### config.mk
export PLATFORM = ihp-sg13g2
export DESIGN_NAME = dm_wb_cache_ctrl
export DESIGN_NICKNAME = d
export VERILOG_FILES = /design/src/rtl/dm_wb_cache_ctrl.sv
export SDC_FILE = /design/constraint.sdc
export NUM_CORES = 1
export LEC_CHECK = 0
export BUFFER_PORTS_ARGS = -buffer_cell sg13g2_buf_2
export CAP_MARGIN = 20
export CORE_AREA = 18 18 422 425
export CTS_CLUSTER_SIZE = 8
export DETAILED_ROUTE_END_ITERATION = 7
export DIE_AREA = 0 0 440 443
export PLACE_DENSITY = 0.75
export SLEW_MARGIN = 15
export SYNTH_ARGS = -nofsm -noshare
export SYNTH_HDL_FRONTEND = slang
export SYNTH_SLANG_ARGS = --single-unit
### constraint.sdc
create_clock -name clk -period 2.38 [get_ports clk]
set_clock_uncertainty 0.05 [all_clocks]
set_input_delay 0.476 -clock clk [delete_from_list [all_inputs] [get_ports clk]]
set_output_delay 0.476 -clock clk [all_outputs]
set_load 0.02 [all_outputs]
### src/rtl/dm_wb_cache_ctrl.sv
// Direct-mapped, write-back, write-allocate cache controller with a req/ack line memory port.
// Optional performance counters are enabled by defining DM_CACHE_PERF_CNT_EN.
module dm_wb_cache_ctrl #(
  parameter  int ADDR_W         = 32,
  parameter  int WORD_W         = 32,
  parameter  int LINES          = 4,
  parameter  int WORDS_PER_LINE = 4,
  localparam int OFF_W          = $clog2(WORDS_PER_LINE),
  localparam int IDX_W          = $clog2(LINES),
  localparam int TAG_W          = ADDR_W - IDX_W - OFF_W,
  localparam int LINE_W         = WORD_W * WORDS_PER_LINE
) (
  input  logic              clk,
  input  logic              reset,
  input  logic [ADDR_W-1:0] cpu_addr,
  input  logic              cpu_read,
  input  logic              cpu_write,
  input  logic [WORD_W-1:0] cpu_wdata,
  output logic [WORD_W-1:0] cpu_rdata,
  output logic              cpu_ready,
  output logic              hit,
  output logic              mem_req,
  output logic              mem_we,
  output logic [ADDR_W-1:0] mem_addr,
  output logic [LINE_W-1:0] mem_wdata,
  input  logic [LINE_W-1:0] mem_rdata,
  input  logic              mem_ack
`ifdef DM_CACHE_PERF_CNT_EN
  ,
  output logic [31:0]       perf_hits,
  output logic [31:0]       perf_misses,
  output logic [31:0]       perf_writebacks
`endif
);

  typedef enum logic [1:0] {S_IDLE, S_WRITEBACK, S_REFILL, S_RESPOND} state_t;

  state_t            r_state;
  logic [TAG_W-1:0]  r_tag  [LINES];
  logic [LINE_W-1:0] r_data [LINES];
  logic [LINES-1:0]  r_valid;
  logic [LINES-1:0]  r_dirty;
  logic [ADDR_W-1:0] r_addr;
  logic [WORD_W-1:0] r_wdata;
  logic              r_is_write;

  logic [TAG_W-1:0]  w_req_tag, w_lat_tag;
  logic [IDX_W-1:0]  w_req_idx, w_lat_idx, w_line_idx;
  logic [OFF_W-1:0]  w_req_off, w_lat_off;
  logic              w_req_valid, w_req_write, w_hit, w_accept, w_refill_done, w_line_we;
  logic [LINE_W-1:0] w_cur_line, w_line_new;
  logic [WORD_W-1:0] w_hit_word, w_refill_word;

  assign w_req_tag     = cpu_addr[ADDR_W-1 -: TAG_W];
  assign w_req_idx     = cpu_addr[OFF_W +: IDX_W];
  assign w_req_off     = cpu_addr[OFF_W-1:0];
  assign w_lat_tag     = r_addr[ADDR_W-1 -: TAG_W];
  assign w_lat_idx     = r_addr[OFF_W +: IDX_W];
  assign w_lat_off     = r_addr[OFF_W-1:0];
  // A simultaneous read and write is served as a plain read.
  assign w_req_valid   = cpu_read | cpu_write;
  assign w_req_write   = cpu_write & ~cpu_read;
  assign w_hit         = r_valid[w_req_idx] && (r_tag[w_req_idx] == w_req_tag);
  assign w_accept      = (r_state == S_IDLE) && w_req_valid;
  assign w_refill_done = (r_state == S_REFILL) && mem_ack;

  // NOTE: every always_comb output gets a default first so no latch is inferred.
  always_comb begin
    w_cur_line    = r_data[w_req_idx];
    w_hit_word    = w_cur_line[int'(w_req_off)*WORD_W +: WORD_W];
    w_line_we     = 1'b0;
    w_line_idx    = w_req_idx;
    w_line_new    = w_cur_line;
    w_refill_word = '0;
    if (w_accept && w_hit && w_req_write) begin
      w_line_we = 1'b1;
      w_line_new[int'(w_req_off)*WORD_W +: WORD_W] = cpu_wdata;
    end else if (w_refill_done) begin
      w_line_we  = 1'b1;
      w_line_idx = w_lat_idx;
      w_line_new = mem_rdata;
      if (r_is_write) begin
        w_line_new[int'(w_lat_off)*WORD_W +: WORD_W] = r_wdata;
      end
      w_refill_word = w_line_new[int'(w_lat_off)*WORD_W +: WORD_W];
    end
  end

  // NOTE: tag and data arrays carry no reset; the valid bits alone qualify their contents.
  always_ff @(posedge clk) begin
    if (w_line_we) begin
      r_data[w_line_idx] <= w_line_new;
    end
    if (w_refill_done) begin
      r_tag[w_lat_idx] <= w_lat_tag;
    end
  end

  always_ff @(posedge clk or negedge reset) begin
    if (!reset) begin
      r_state    <= S_IDLE;
      r_valid    <= '0;
      r_dirty    <= '0;
      r_addr     <= '0;
      r_wdata    <= '0;
      r_is_write <= 1'b0;
      cpu_ready  <= 1'b0;
      hit        <= 1'b0;
      cpu_rdata  <= '0;
      mem_req    <= 1'b0;
      mem_we     <= 1'b0;
      mem_addr   <= '0;
      mem_wdata  <= '0;
    end else begin
      case (r_state)
        S_IDLE: begin
          if (w_req_valid) begin
            r_addr     <= cpu_addr;
            r_wdata    <= cpu_wdata;
            r_is_write <= w_req_write;
            if (w_hit) begin
              r_state   <= S_RESPOND;
              cpu_ready <= 1'b1;
              hit       <= 1'b1;
              cpu_rdata <= w_req_write ? cpu_wdata : w_hit_word;
              if (w_req_write) begin
                r_dirty[w_req_idx] <= 1'b1;
              end
            end else if (r_valid[w_req_idx] && r_dirty[w_req_idx]) begin
              r_state   <= S_WRITEBACK;
              mem_req   <= 1'b1;
              mem_we    <= 1'b1;
              mem_addr  <= {r_tag[w_req_idx], w_req_idx, {OFF_W{1'b0}}};
              mem_wdata <= w_cur_line;
            end else begin
              r_state  <= S_REFILL;
              mem_req  <= 1'b1;
              mem_we   <= 1'b0;
              mem_addr <= {w_req_tag, w_req_idx, {OFF_W{1'b0}}};
            end
          end
        end
        S_WRITEBACK: begin
          if (mem_ack) begin
            r_state  <= S_REFILL;
            mem_we   <= 1'b0;
            mem_addr <= {w_lat_tag, w_lat_idx, {OFF_W{1'b0}}};
          end
        end
        S_REFILL: begin
          if (mem_ack) begin
            r_state            <= S_RESPOND;
            mem_req            <= 1'b0;
            r_valid[w_lat_idx] <= 1'b1;
            r_dirty[w_lat_idx] <= r_is_write;
            cpu_ready          <= 1'b1;
            hit                <= 1'b0;
            cpu_rdata          <= w_refill_word;
          end
        end
        S_RESPOND: begin
          r_state   <= S_IDLE;
          cpu_ready <= 1'b0;
        end
        default: r_state <= S_IDLE;
      endcase
    end
  end

`ifdef DM_CACHE_PERF_CNT_EN
  function automatic logic [31:0] sat_inc(input logic [31:0] v);
    return (v == 32'hFFFF_FFFF) ? v : v + 32'd1;
  endfunction

  always_ff @(posedge clk or negedge reset) begin
    if (!reset) begin
      perf_hits       <= '0;
      perf_misses     <= '0;
      perf_writebacks <= '0;
    end else begin
      if (w_accept && w_hit) perf_hits <= sat_inc(perf_hits);
      if (w_refill_done) perf_misses <= sat_inc(perf_misses);
      if ((r_state == S_WRITEBACK) && mem_ack) perf_writebacks <= sat_inc(perf_writebacks);
    end
  end
`else
  // Counters are absent in this build.
`endif

endmodule

==> flow_summary.yaml, run 1 <==
drt:
  ant_nets: 0
  wl_metal3_um: 100200
  firstDrtPassIters: 5
  wl_metal2_um: 102200
  drt_iter0_drc: 2267
  drc_errors: 0
  wl_per_cell_um: 40.57
  via_count: 34810
  routed_wirelength_um: 212900
  viasPerCell: 6.635
  dr_wl_metal4_um: 10130
worst_setup_path:
  cp-start-kind: "input port"
  worstSetupPathType: "in -> reg"
  reg2reg_slack_ns: 0.10
  required_ns: 2.56
  timing.rr.end: "r_data[2][41]"
  cp_slowest_cell: "or4_1"
  crit_chain: "buf_16 -> buf_16 -> buf_16 -> mux4_1 -> xnor2_1 -> buf_2 -> nand3_1 -> or4_1 -> buf_1 -> nor3_2 -> buf_16 -> and4_2 -> buf_16 -> buf_16 -> o21ai_1 -> mux2_1"
  crit_fanout: 8
  r2r-start: "r_tag[3][7]"
  cp.arrival_ns: 2.62
  cpMostUsedCell: "buf_16"
  end_kind: "flip-flop"
  slowest_delay_ns: 0.27
  reg2reg_depth: 13
synth:
  ys_dominant_reg_cell: "dfrbpq_1"
  syn_area_per_cell_um2: 23.02
  netlist_area_mm2: 0.08757
  synthCells: 3804
  synth_cell_types: 39
  synthXorXnorAreaFrac_pct: 0.3812
  synth_area_leader_cell: "dfrbpq_1"
  ys_ff_latch: 893
  ys_seq_area_share_pct: 49.96
  synth_compound_area_share_pct: 4.316
  synth_comb_area_leader: "multiplexers"
  synth-simple-area-share_pct: 5.787
  synth_top_area_share_pct: 49.96
  yosys_warnings: 1
  synth_area_leaders: "dfrbpq_1, mux2_1, mux4_1"
  muxShareOfSynthArea_pct: 32.12
placement:
  dp_cells: 5063
  place_area_mm2: 0.09870
  dp_hpwl_um: 169000
  pre_cts_ws_ns: -0.5309
  gp_congestion: 0.5783
  io_buffers: 390
sta:
  slew_violations: 0
  drv_fanout: 1
  min_period_ns: 2.439
  fin_crit_sh_pct: 102.5
  setup_viol: 220
  rsz0062_at_grt: "true"
  worstMarginPinSlew_ns: 0.4767
  hold_viol_final: 0
  slew_headroom_pct: 80.99
  hold_slack_ns: 0.2415
  setup_ws_ns: -0.05897
  fmax_ghz: 0.4100
pwr:
  ir_worst_vdd_v: 0.01252
  swShare_pct: 25.68
  switching_power_uw: 16360
  p_per_area_mw_per_mm2: 597.2
  internal-power_uw: 47350
  power_frac_comb_pct: 31.0
  seq_power_share_pct: 49.7
  power_uw: 63710
  p_leak_uw: 4.451
  clkPwrFrac_pct: 19.3
hold_path:
  hold_end: "hit"
  hold_class: "reg -> reg"
  min_from: "hit"
  hold_depth: 2
run_status:
  outcome: "finished, violations left"
  violations: "fanout limit, setup timing"
clock_tree:
  clockBufferDepth: 3
  cts_max_level: 4
  cts_sinks: 893
  hold_buffers: 0
  clk_pin_slew_ns: 0.02
  clock-root-buffer: "buf_16"
  cts_made_buffers: 129
  cts_tree: "built"
  insertion_delay_ns: 0.37
layout:
  nFillCells: 7170
  regArea_mm2: 0.04375
  fin_area_mm2: 0.1067
  area_delta_synth_final_pct: 21.82
  fin_cells: 5247
  nets: 5443
  drive_above_1_share_pct: 17.46
  multiInputGateArea_mm2: 0.03754
grt:
  grt_pass1_wl_um: 300800
  grt_usage_pct: 13.63
  antenna_found_initial: 1
  grt-ovfl-total: 0
  grt_pass1_vias: 36090
  grt_start_max_net_pins: 17
floorplanning:
  initial_core_util_pct: 53.64
  die_h_um: 443
  die_w_um: 440
  dieArea_mm2: 0.1949
  core.rowCount: 107
  nWellTaps: 0
  coreArea_mm2: 0.1633
  io_pins: 393
flow_run:
  cap_violations: 0
cell type report:
class                   count  share of cell area (%)
tie cells                 626                   4.259
clock buffers             130                   5.507
repair buffers           1259                   13.87
inverters                  29                  0.1531
diodes                      2                 0.01020
flip-flops and latches    893                   41.01
multi-input cells        2308                   35.19
through the flow:
step | TNS [ns] | utilization (%)
3_5_place_dp | -308.94 | 60.45
5_1_grt | -20.53 | 65.34
3_3_place_gp | -272.32 | 60.45
6_report | -3.163 | 65.34
4_1_cts | -0.07647 | 64.09
2_1_floorplan | 0 | -
what timing repair did:
action,CTS,global route
setup buffers,0,52
pin swaps,12,81
gates resized for setup,10,168
endpoints found under the hold margin,0,0
endpoints found under the setup margin,472,550
state kept, by name (all words and copies together), names as in the netlist:
register    flops
r_tag         112
r_data        512
hit             1
mem_addr       30
cpu_rdata      32
cpu_ready       1
r_addr         32
r_dirty         4
mem_we          1
r_state         2
r_is_write      1
r_wdata        32
r_valid         4
mem_req         1
mem_wdata     128
layout by cell type, fill, tap and decap left out, drive strengths merged:
cell,count
and4,5
or2,9
a22oi,103
nor4,90
o21ai,157
xor2,8
buf,1389
a21oi,129
inv,29
nand2b,13
or3,1
or4,5
nor2b,48
nor2,73
and3,3
tiehi,624
nor3,15
xnor2,15
a21o,1
antennanp,2
nand3,96
nand4,5
tielo,2
mux2,1101
a221oi,3
nand3b,2
and2,42
dfrbpq,893
nand2,170
mux4,214
layer usage:
layer / track usage (%) / share of wire (%)
Metal2: 30.91 / 48
Metal3: 23.41 / 47
Metal4: 0.9678 / 4.8
Metal5: 0 / 0.16
worst max path at each step:
stage                            from  slack [ns]              to  depth (start not counted)
after global routing      cpu_addr[2]       -0.11  r_data[3][122]                         17
after CTS                 cpu_addr[2]       -0.02   r_data[2][30]                         16
after global placement    cpu_addr[2]       -0.46   r_data[0][22]                         13
after detailed placement  cpu_addr[2]       -0.53   r_data[3][11]                         13
final                     cpu_addr[2]       -0.06   r_data[2][41]                         16
after floorplan           cpu_addr[3]        0.12  r_data[0][112]                         14
critical path: cells and delay by family:
kind,cells,cell delay (ns)
simple gates,4,0.76
mux,2,0.39
xor+xnor,1,0.10
compound gates,1,0.14
buf+inv,8,0.74
synth_stat cells (5+ instances only):
cell type     n
mux2_1     1101
dfrbpq_1    893
buf_1       342
mux4_1      214
nand2_1     170
o21ai_1     157
a21oi_1     127
a22oi_1     103
buf_2       100
nand3_1      96
nor4_1       89
nor2_1       71
buf_8        66
buf_4        49
nor2b_1      48
and2_1       42
inv_1        28
buf_16       15
xnor2_1      15
nor3_1       14
nand2b_1     13
or2_1         9
xor2_1        8
and4_1        5
nand4_1       5
or4_1         5
power by group through the flow:
stage                     clock network [uW]  logic (uW)  registers (uW)
after floorplan                            0       13000           31100
after global placement                     0       18600           31600
after detailed placement                   0       18900           31800
after CTS                              12300       19100           31600
after global routing                   12800       21000           32100
final                                  12300       19700           31700
logic make-up after synthesis:
family | count (synthesis)
muxes | 1315
other | 2
and+or+nand+nor | 577
buffers and inverters | 601
xor gates and xnor gates | 23
DFF | 893
AOI/OAI and AO/OA | 393
Power figures use the tool's default switching activity.
==> inputs of run 2 (changes only) <==
--- a/config.mk
+++ b/config.mk
@@ -7,11 +7,11 @@
 export LEC_CHECK = 0
 export BUFFER_PORTS_ARGS = -buffer_cell sg13g2_buf_2
 export CAP_MARGIN = 20
-export CORE_AREA = 18 18 422 425
+export CORE_AREA = 18 18 560 563
 export CTS_CLUSTER_SIZE = 8
 export DETAILED_ROUTE_END_ITERATION = 7
-export DIE_AREA = 0 0 440 443
-export PLACE_DENSITY = 0.75
+export DIE_AREA = 0 0 578 581
+export PLACE_DENSITY = 0.45
 export SLEW_MARGIN = 15
 export SYNTH_ARGS = -nofsm -noshare
 export SYNTH_HDL_FRONTEND = slang
==> flow_summary.yaml, run 2 (same netlist as run 1, synthesis figures left out) <==
run_status:
  outcome: "finished, violations left"
  violations: "fanout limit, setup timing"
worst_setup_path:
  crit_chain: "buf_8 -> buf_16 -> buf_16 -> mux4_1 -> xnor2_1 -> buf_2 -> nand4_1 -> nor4_2 -> buf_8 -> buf_2 -> and4_2 -> buf_8 -> mux2_2 -> mux2_1"
  cpMostUsedCell: "buf_8"
  crit_fanout: 8
  reg2reg_depth: 11
  slowest_delay_ns: 0.32
  cp_num_cells: 14
  crit_path_end: "r_data[2][66]"
  path_buf_inv: 7
  startpoint: "cpu_addr[2]"
  r2r-start: "r_tag[3][23]"
  end_kind: "flip-flop"
  timing.rr.end: "r_data[2][66]"
  cp_slowest_cell: "nor4_2"
  cp.arrival_ns: 2.69
  worstSetupPathType: "in -> reg"
  path_delay_family: "buffers and inverters"
  required_ns: 2.59
  cp-start-kind: "input port"
  reg2reg_slack_ns: 0.05
sta:
  setup_viol: 559
  fin_crit_sh_pct: 104.1
  min_period_ns: 2.477
  slew_headroom_pct: 80.51
  drv_fanout: 1
  fmax_ghz: 0.4038
  setup_ws_ns: -0.09676
  hold_viol_final: 0
  rsz0062_at_grt: "true"
  slew_violations: 0
  worstMarginPinSlew_ns: 0.4886
pwr:
  internal-power_uw: 47660
  power_uw: 64360
  p_leak_uw: 12.38
  ir_worst_vdd_v: 0.009112
  clkPwrFrac_pct: 19.5
  switching_power_uw: 16690
  seq_power_share_pct: 48.9
  p_per_area_mw_per_mm2: 598.8
  swShare_pct: 25.94
  power_frac_comb_pct: 31.6
floorplanning:
  initial_core_util_pct: 29.92
  dieArea_mm2: 0.3358
  io_pins: 393
  nWellTaps: 0
  coreArea_mm2: 0.2927
  die_w_um: 578
  die_h_um: 581
  core.rowCount: 143
placement:
  io_buffers: 390
  dp_cells: 5100
  dp_hpwl_um: 198500
  gp_congestion: 0.5334
  place_area_mm2: 0.09944
clock_tree:
  cts_made_buffers: 129
  hold_buffers: 0
  clk_pin_slew_ns: 0.03
  insertion_delay_ns: 0.39
  cts_tree: "built"
  clockBufferDepth: 3
  clock-root-buffer: "buf_16"
  cts_sinks: 893
  cts_max_level: 4
layout:
  fin_cells: 5278
  reg_top3: "r_data (512), mem_wdata (128), r_tag (112)"
  multiInputGateArea_mm2: 0.03745
  fin_area_mm2: 0.1075
  regMostFlops: "r_data"
  drive_above_1_share_pct: 18.93
  regArea_mm2: 0.04375
  nFillCells: 17890
  insertedDiodeCount: 0
  final_common_cell: "mux2_1"
  area_delta_synth_final_pct: 22.74
  largest_reg_flops: 512
  final_cell_mix: "mux2_1, dfrbpq_1, tiehi"
  nets: 5476
drt:
  wl_per_cell_um: 46.14
  dr_wl_metal4_um: 6177
  drc_errors: 0
  routed_wirelength_um: 243600
  viasPerCell: 6.302
  via_count: 33260
  ant_nets: 0
  firstDrtPassIters: 5
  drt_iter0_drc: 1605
  wl_metal3_um: 120500
  wl_metal2_um: 116700
flow_run:
  cap_violations: 0
grt:
  antenna_found_initial: 12
  grt_start_max_net_pins: 17
  grt_pass1_wl_um: 334200
  grt_usage_pct: 9.137
  grt_pass1_vias: 36160
  grt-ovfl-total: 0
hold_path:
  hold_class: "in -> reg"
  hold_depth: 2
## run 2: cell types whose count changed in the layout (fill, tap and decap cells not counted), moves of 4 or more
cell	previous run	this run
buf_1	533	486
buf_4	41	78
buf_8	125	150
buf_2	497	516
nor4_1	75	86
nor4_2	15	4
mux2_1	1069	1061
mux2_2	32	40
dfrbpq_1	893	889
dfrbpq_2	0	4
## run 2: what timing repair did
item	CTS	global route
pin swaps	26	88
setup endpoints to repair	521	626
setup buffers	16	37
resized for setup	65	138
cloned	0	0
## run 2: power by group through the flow
stage / clock network (uW) / registers [uW] / logic [uW]
finish: 12500 / 31500 / 20300
global route: 13200 / 32100 / 22100
CTS: 12700 / 31600 / 20200
detailed placement: 0 / 31700 / 20000
global placement: 0 / 31800 / 20000
floorplan: 0 / 31100 / 13000
## run 2: final cells by class
| cell class | count | area share, % |
|---|---|---|
| inverter | 29 | 0.1485 |
| tie | 626 | 4.227 |
| timing repair buffer | 1292 | 14.62 |
| sequential | 893 | 40.70 |
| multi-input combinational | 2308 | 34.84 |
| clock buffer | 130 | 5.466 |
## run 2: worst register-to-register path: stages, from the launching register on
cell and delay, ns:
dfrbpq_2 0.18, mux4_1 0.24, xnor2_1 0.13, buf_2 0.13, nand4_1 0.14, nor4_2 0.32
buf_8 0.17, buf_2 0.10, and4_2 0.26, buf_8 0.12, mux2_2 0.23, mux2_1 0.14
## run 2: per-layer routing
| metal | vias up | track usage (%) | share of wire (%) |
|---|---|---|---|
| Metal2 | 15690 | 19.91 | 48 |
| Metal5 | - | 0 | 0.049 |
| Metal4 | 21 | 0.3570 | 2.5 |
| Metal3 | 544 | 16.56 | 49 |
| Metal1 | 17000 | - | - |
## run 2: worst min path at each step
stage	to	from	slack (ns)
2_1_floorplan	r_dirty[0]	r_dirty[0]	0.23
3_3_place_gp	mem_we	mem_we	0.24
3_5_place_dp	mem_we	mem_we	0.24
4_1_cts	r_is_write	cpu_read	0.02
5_1_grt	r_is_write	cpu_read	0.05
6_report	r_is_write	cpu_read	0.19
## run 2: stage by stage
stage	TNS, ns	utilization [%]	hold slack, ns	setup slack (ns)
2_1_floorplan	0	-	0.2261	0.1158
3_3_place_gp	-395.66	33.97	0.2423	-0.6673
3_5_place_dp	-396.72	33.98	0.2406	-0.9773
4_1_cts	-0.5979	36.18	0.02358	-0.03618
5_1_grt	-41.54	36.73	0.04852	-0.1548
6_report	-23.03	36.73	0.1928	-0.09676
==> inputs of run 3 (changes only) <==
--- a/config.mk
+++ b/config.mk
@@ -12,6 +12,7 @@
 export DETAILED_ROUTE_END_ITERATION = 7
 export DIE_AREA = 0 0 578 581
 export PLACE_DENSITY = 0.45
+export RECOVER_POWER = 50
 export SLEW_MARGIN = 15
 export SYNTH_ARGS = -nofsm -noshare
 export SYNTH_HDL_FRONTEND = slang
==> flow_summary.yaml, run 3 (same netlist as run 1, synthesis figures left out) <==
worst_setup_path:
  slowest_delay_ns: 0.31
  end_kind: "flip-flop"
  cp_slowest_cell: "nor4_2"
  r2r-start: "r_tag[3][23]"
  timing.rr.end: "r_data[0][66]"
  reg2reg_slack_ns: 0.06
  crit_fanout: 5
  cp.arrival_ns: 2.68
  cp-start-kind: "input port"
  required_ns: 2.59
  crit_chain: "buf_8 -> buf_16 -> buf_16 -> mux4_1 -> xnor2_1 -> nand4_1 -> nor4_2 -> buf_8 -> buf_2 -> and4_2 -> buf_8 -> mux2_2 -> mux2_1"
  worstSetupPathType: "in -> reg"
  cpMostUsedCell: "buf_8"
  reg2reg_depth: 11
clock_tree:
  cts_made_buffers: 129
  insertion_delay_ns: 0.39
  cts_tree: "built"
  cts_sinks: 893
  cts_max_level: 4
  clock-root-buffer: "buf_16"
  clk_pin_slew_ns: 0.03
  clockBufferDepth: 3
sta:
  setup_ws_ns: -0.08972
  drv_fanout: 1
  slew_violations: 0
  worstMarginPinSlew_ns: 0.5697
  slew_headroom_pct: 77.28
  fmax_ghz: 0.4049
  hold_viol_final: 0
  rsz0062_at_grt: "true"
  fin_crit_sh_pct: 103.8
  tns_ns: -19.14
  min_period_ns: 2.470
  setup_viol: 558
run_status:
  outcome: "finished, violations left"
  violations: "fanout limit, setup timing"
grt:
  grt_start_max_net_pins: 17
  grt_usage_pct: 9.137
  antenna_found_initial: 12
  grt-ovfl-total: 0
  grt_pass1_vias: 36160
  grt_pass1_wl_um: 334200
pwr:
  p_per_area_mw_per_mm2: 598.9
  ir_worst_vdd_v: 0.009144
  p_leak_uw: 12.39
floorplanning:
  die_w_um: 578
  io_pins: 393
  nWellTaps: 0
  coreArea_mm2: 0.2927
  dieArea_mm2: 0.3358
  initial_core_util_pct: 29.92
  die_h_um: 581
  core.rowCount: 143
layout:
  reg_top3: "r_data (512), mem_wdata (128), r_tag (112)"
  fin_area_mm2: 0.1073
  final_common_cell: "mux2_1"
  area_delta_synth_final_pct: 22.47
  fin_cells: 5279
  largest_reg_flops: 512
  nets: 5476
  regMostFlops: "r_data"
  drive_above_1_share_pct: 16.96
  final_cell_mix: "mux2_1, dfrbpq_1, tiehi"
hold_path:
  hold_class: "in -> reg"
  hold_end: "r_is_write"
  min_from: "cpu_read"
  hold_depth: 2
drt:
  routed_wirelength_um: 243600
  wl_per_cell_um: 46.15
  ant_nets: 0
  drt_iter0_drc: 1669
  viasPerCell: 6.328
  via_count: 33410
  firstDrtPassIters: 5
  drc_errors: 0
placement:
  dp_hpwl_um: 198500
  dp_cells: 5100
  place_area_mm2: 0.09944
  gp_congestion: 0.5334
  io_buffers: 390
  pre_cts_ws_ns: -0.9773
flow_run:
  cap_violations: 0
==> run 3: cell types whose count changed in the layout (fill, tap and decap cells not counted), sizes merged <==
| cell | previous run | this run |
|---|---|---|
| antennanp | 0 | 1 |
==> run 3: area by class of cell <==
type	count	area (um^2)
fillers	17920	185400
flip-flops and latches	893	43750
multi-input cells	2308	37450
repair buffers	1292	15470
clock buffers	130	5875
tie cells	626	4543
inverters	29	159.7
diodes	1	5.443
==> run 3: worst max-delay path by stage <==
stage,from,end,slack [ns],cells past startpoint
6_report,cpu_addr[3],r_data[0][66],-0.09,13
5_1_grt,r_tag[3][23],mem_wdata[83],-0.15,14
4_1_cts,r_tag[3][23],r_data[2][119],-0.04,12
3_5_place_dp,cpu_addr[3],r_data[2][65],-0.98,16
3_3_place_gp,cpu_addr[3],r_data[2][45],-0.67,14
2_1_floorplan,cpu_addr[3],r_data[0][112],0.12,14
==> run 3: routing by layer <==
metal | global-route usage, % | wire (um) | part of all wire [%]
Metal2 | 19.91 | 116500 | 48
Metal3 | 16.56 | 120700 | 50
Metal4 | 0.3570 | 6296 | 2.6
Metal5 | 0 | 174 | 0.071
==> run 3: what timing repair did <==
action                     in CTS  in global routing
hold buffers                    0                  0
setup buffers                  16                 37
resized for setup              65                138
pin swaps                      26                 88
setup endpoints to repair     521                626
==> run 3: metrics by stage <==
| stage | hold slack, ns | util [%] | total power (uW) |
|---|---|---|---|
| 2_1_floorplan | 0.2261 | - | 44080 |
| 3_3_place_gp | 0.2423 | 33.97 | 51780 |
| 3_5_place_dp | 0.2406 | 33.98 | 51770 |
| 4_1_cts | 0.02358 | 36.18 | 64490 |
| 5_1_grt | 0.04852 | 36.65 | 67220 |
| 6_report | 0.1941 | 36.65 | 64240 |
==> run 3: where the power goes <==
part	switching, uW	internal [uW]	total (uW)
logic	9520	10700	20200
clock network	4630	7900	12500
registers	2540	29000	31500
==> run 3: critical path: cells and delay by family <==
family                 cells  cell delay, ns
multiplexers               3            0.61
buffers and inverters      6            0.60
AND/OR/NAND/NOR            3            0.76
XOR/XNOR                   1            0.22
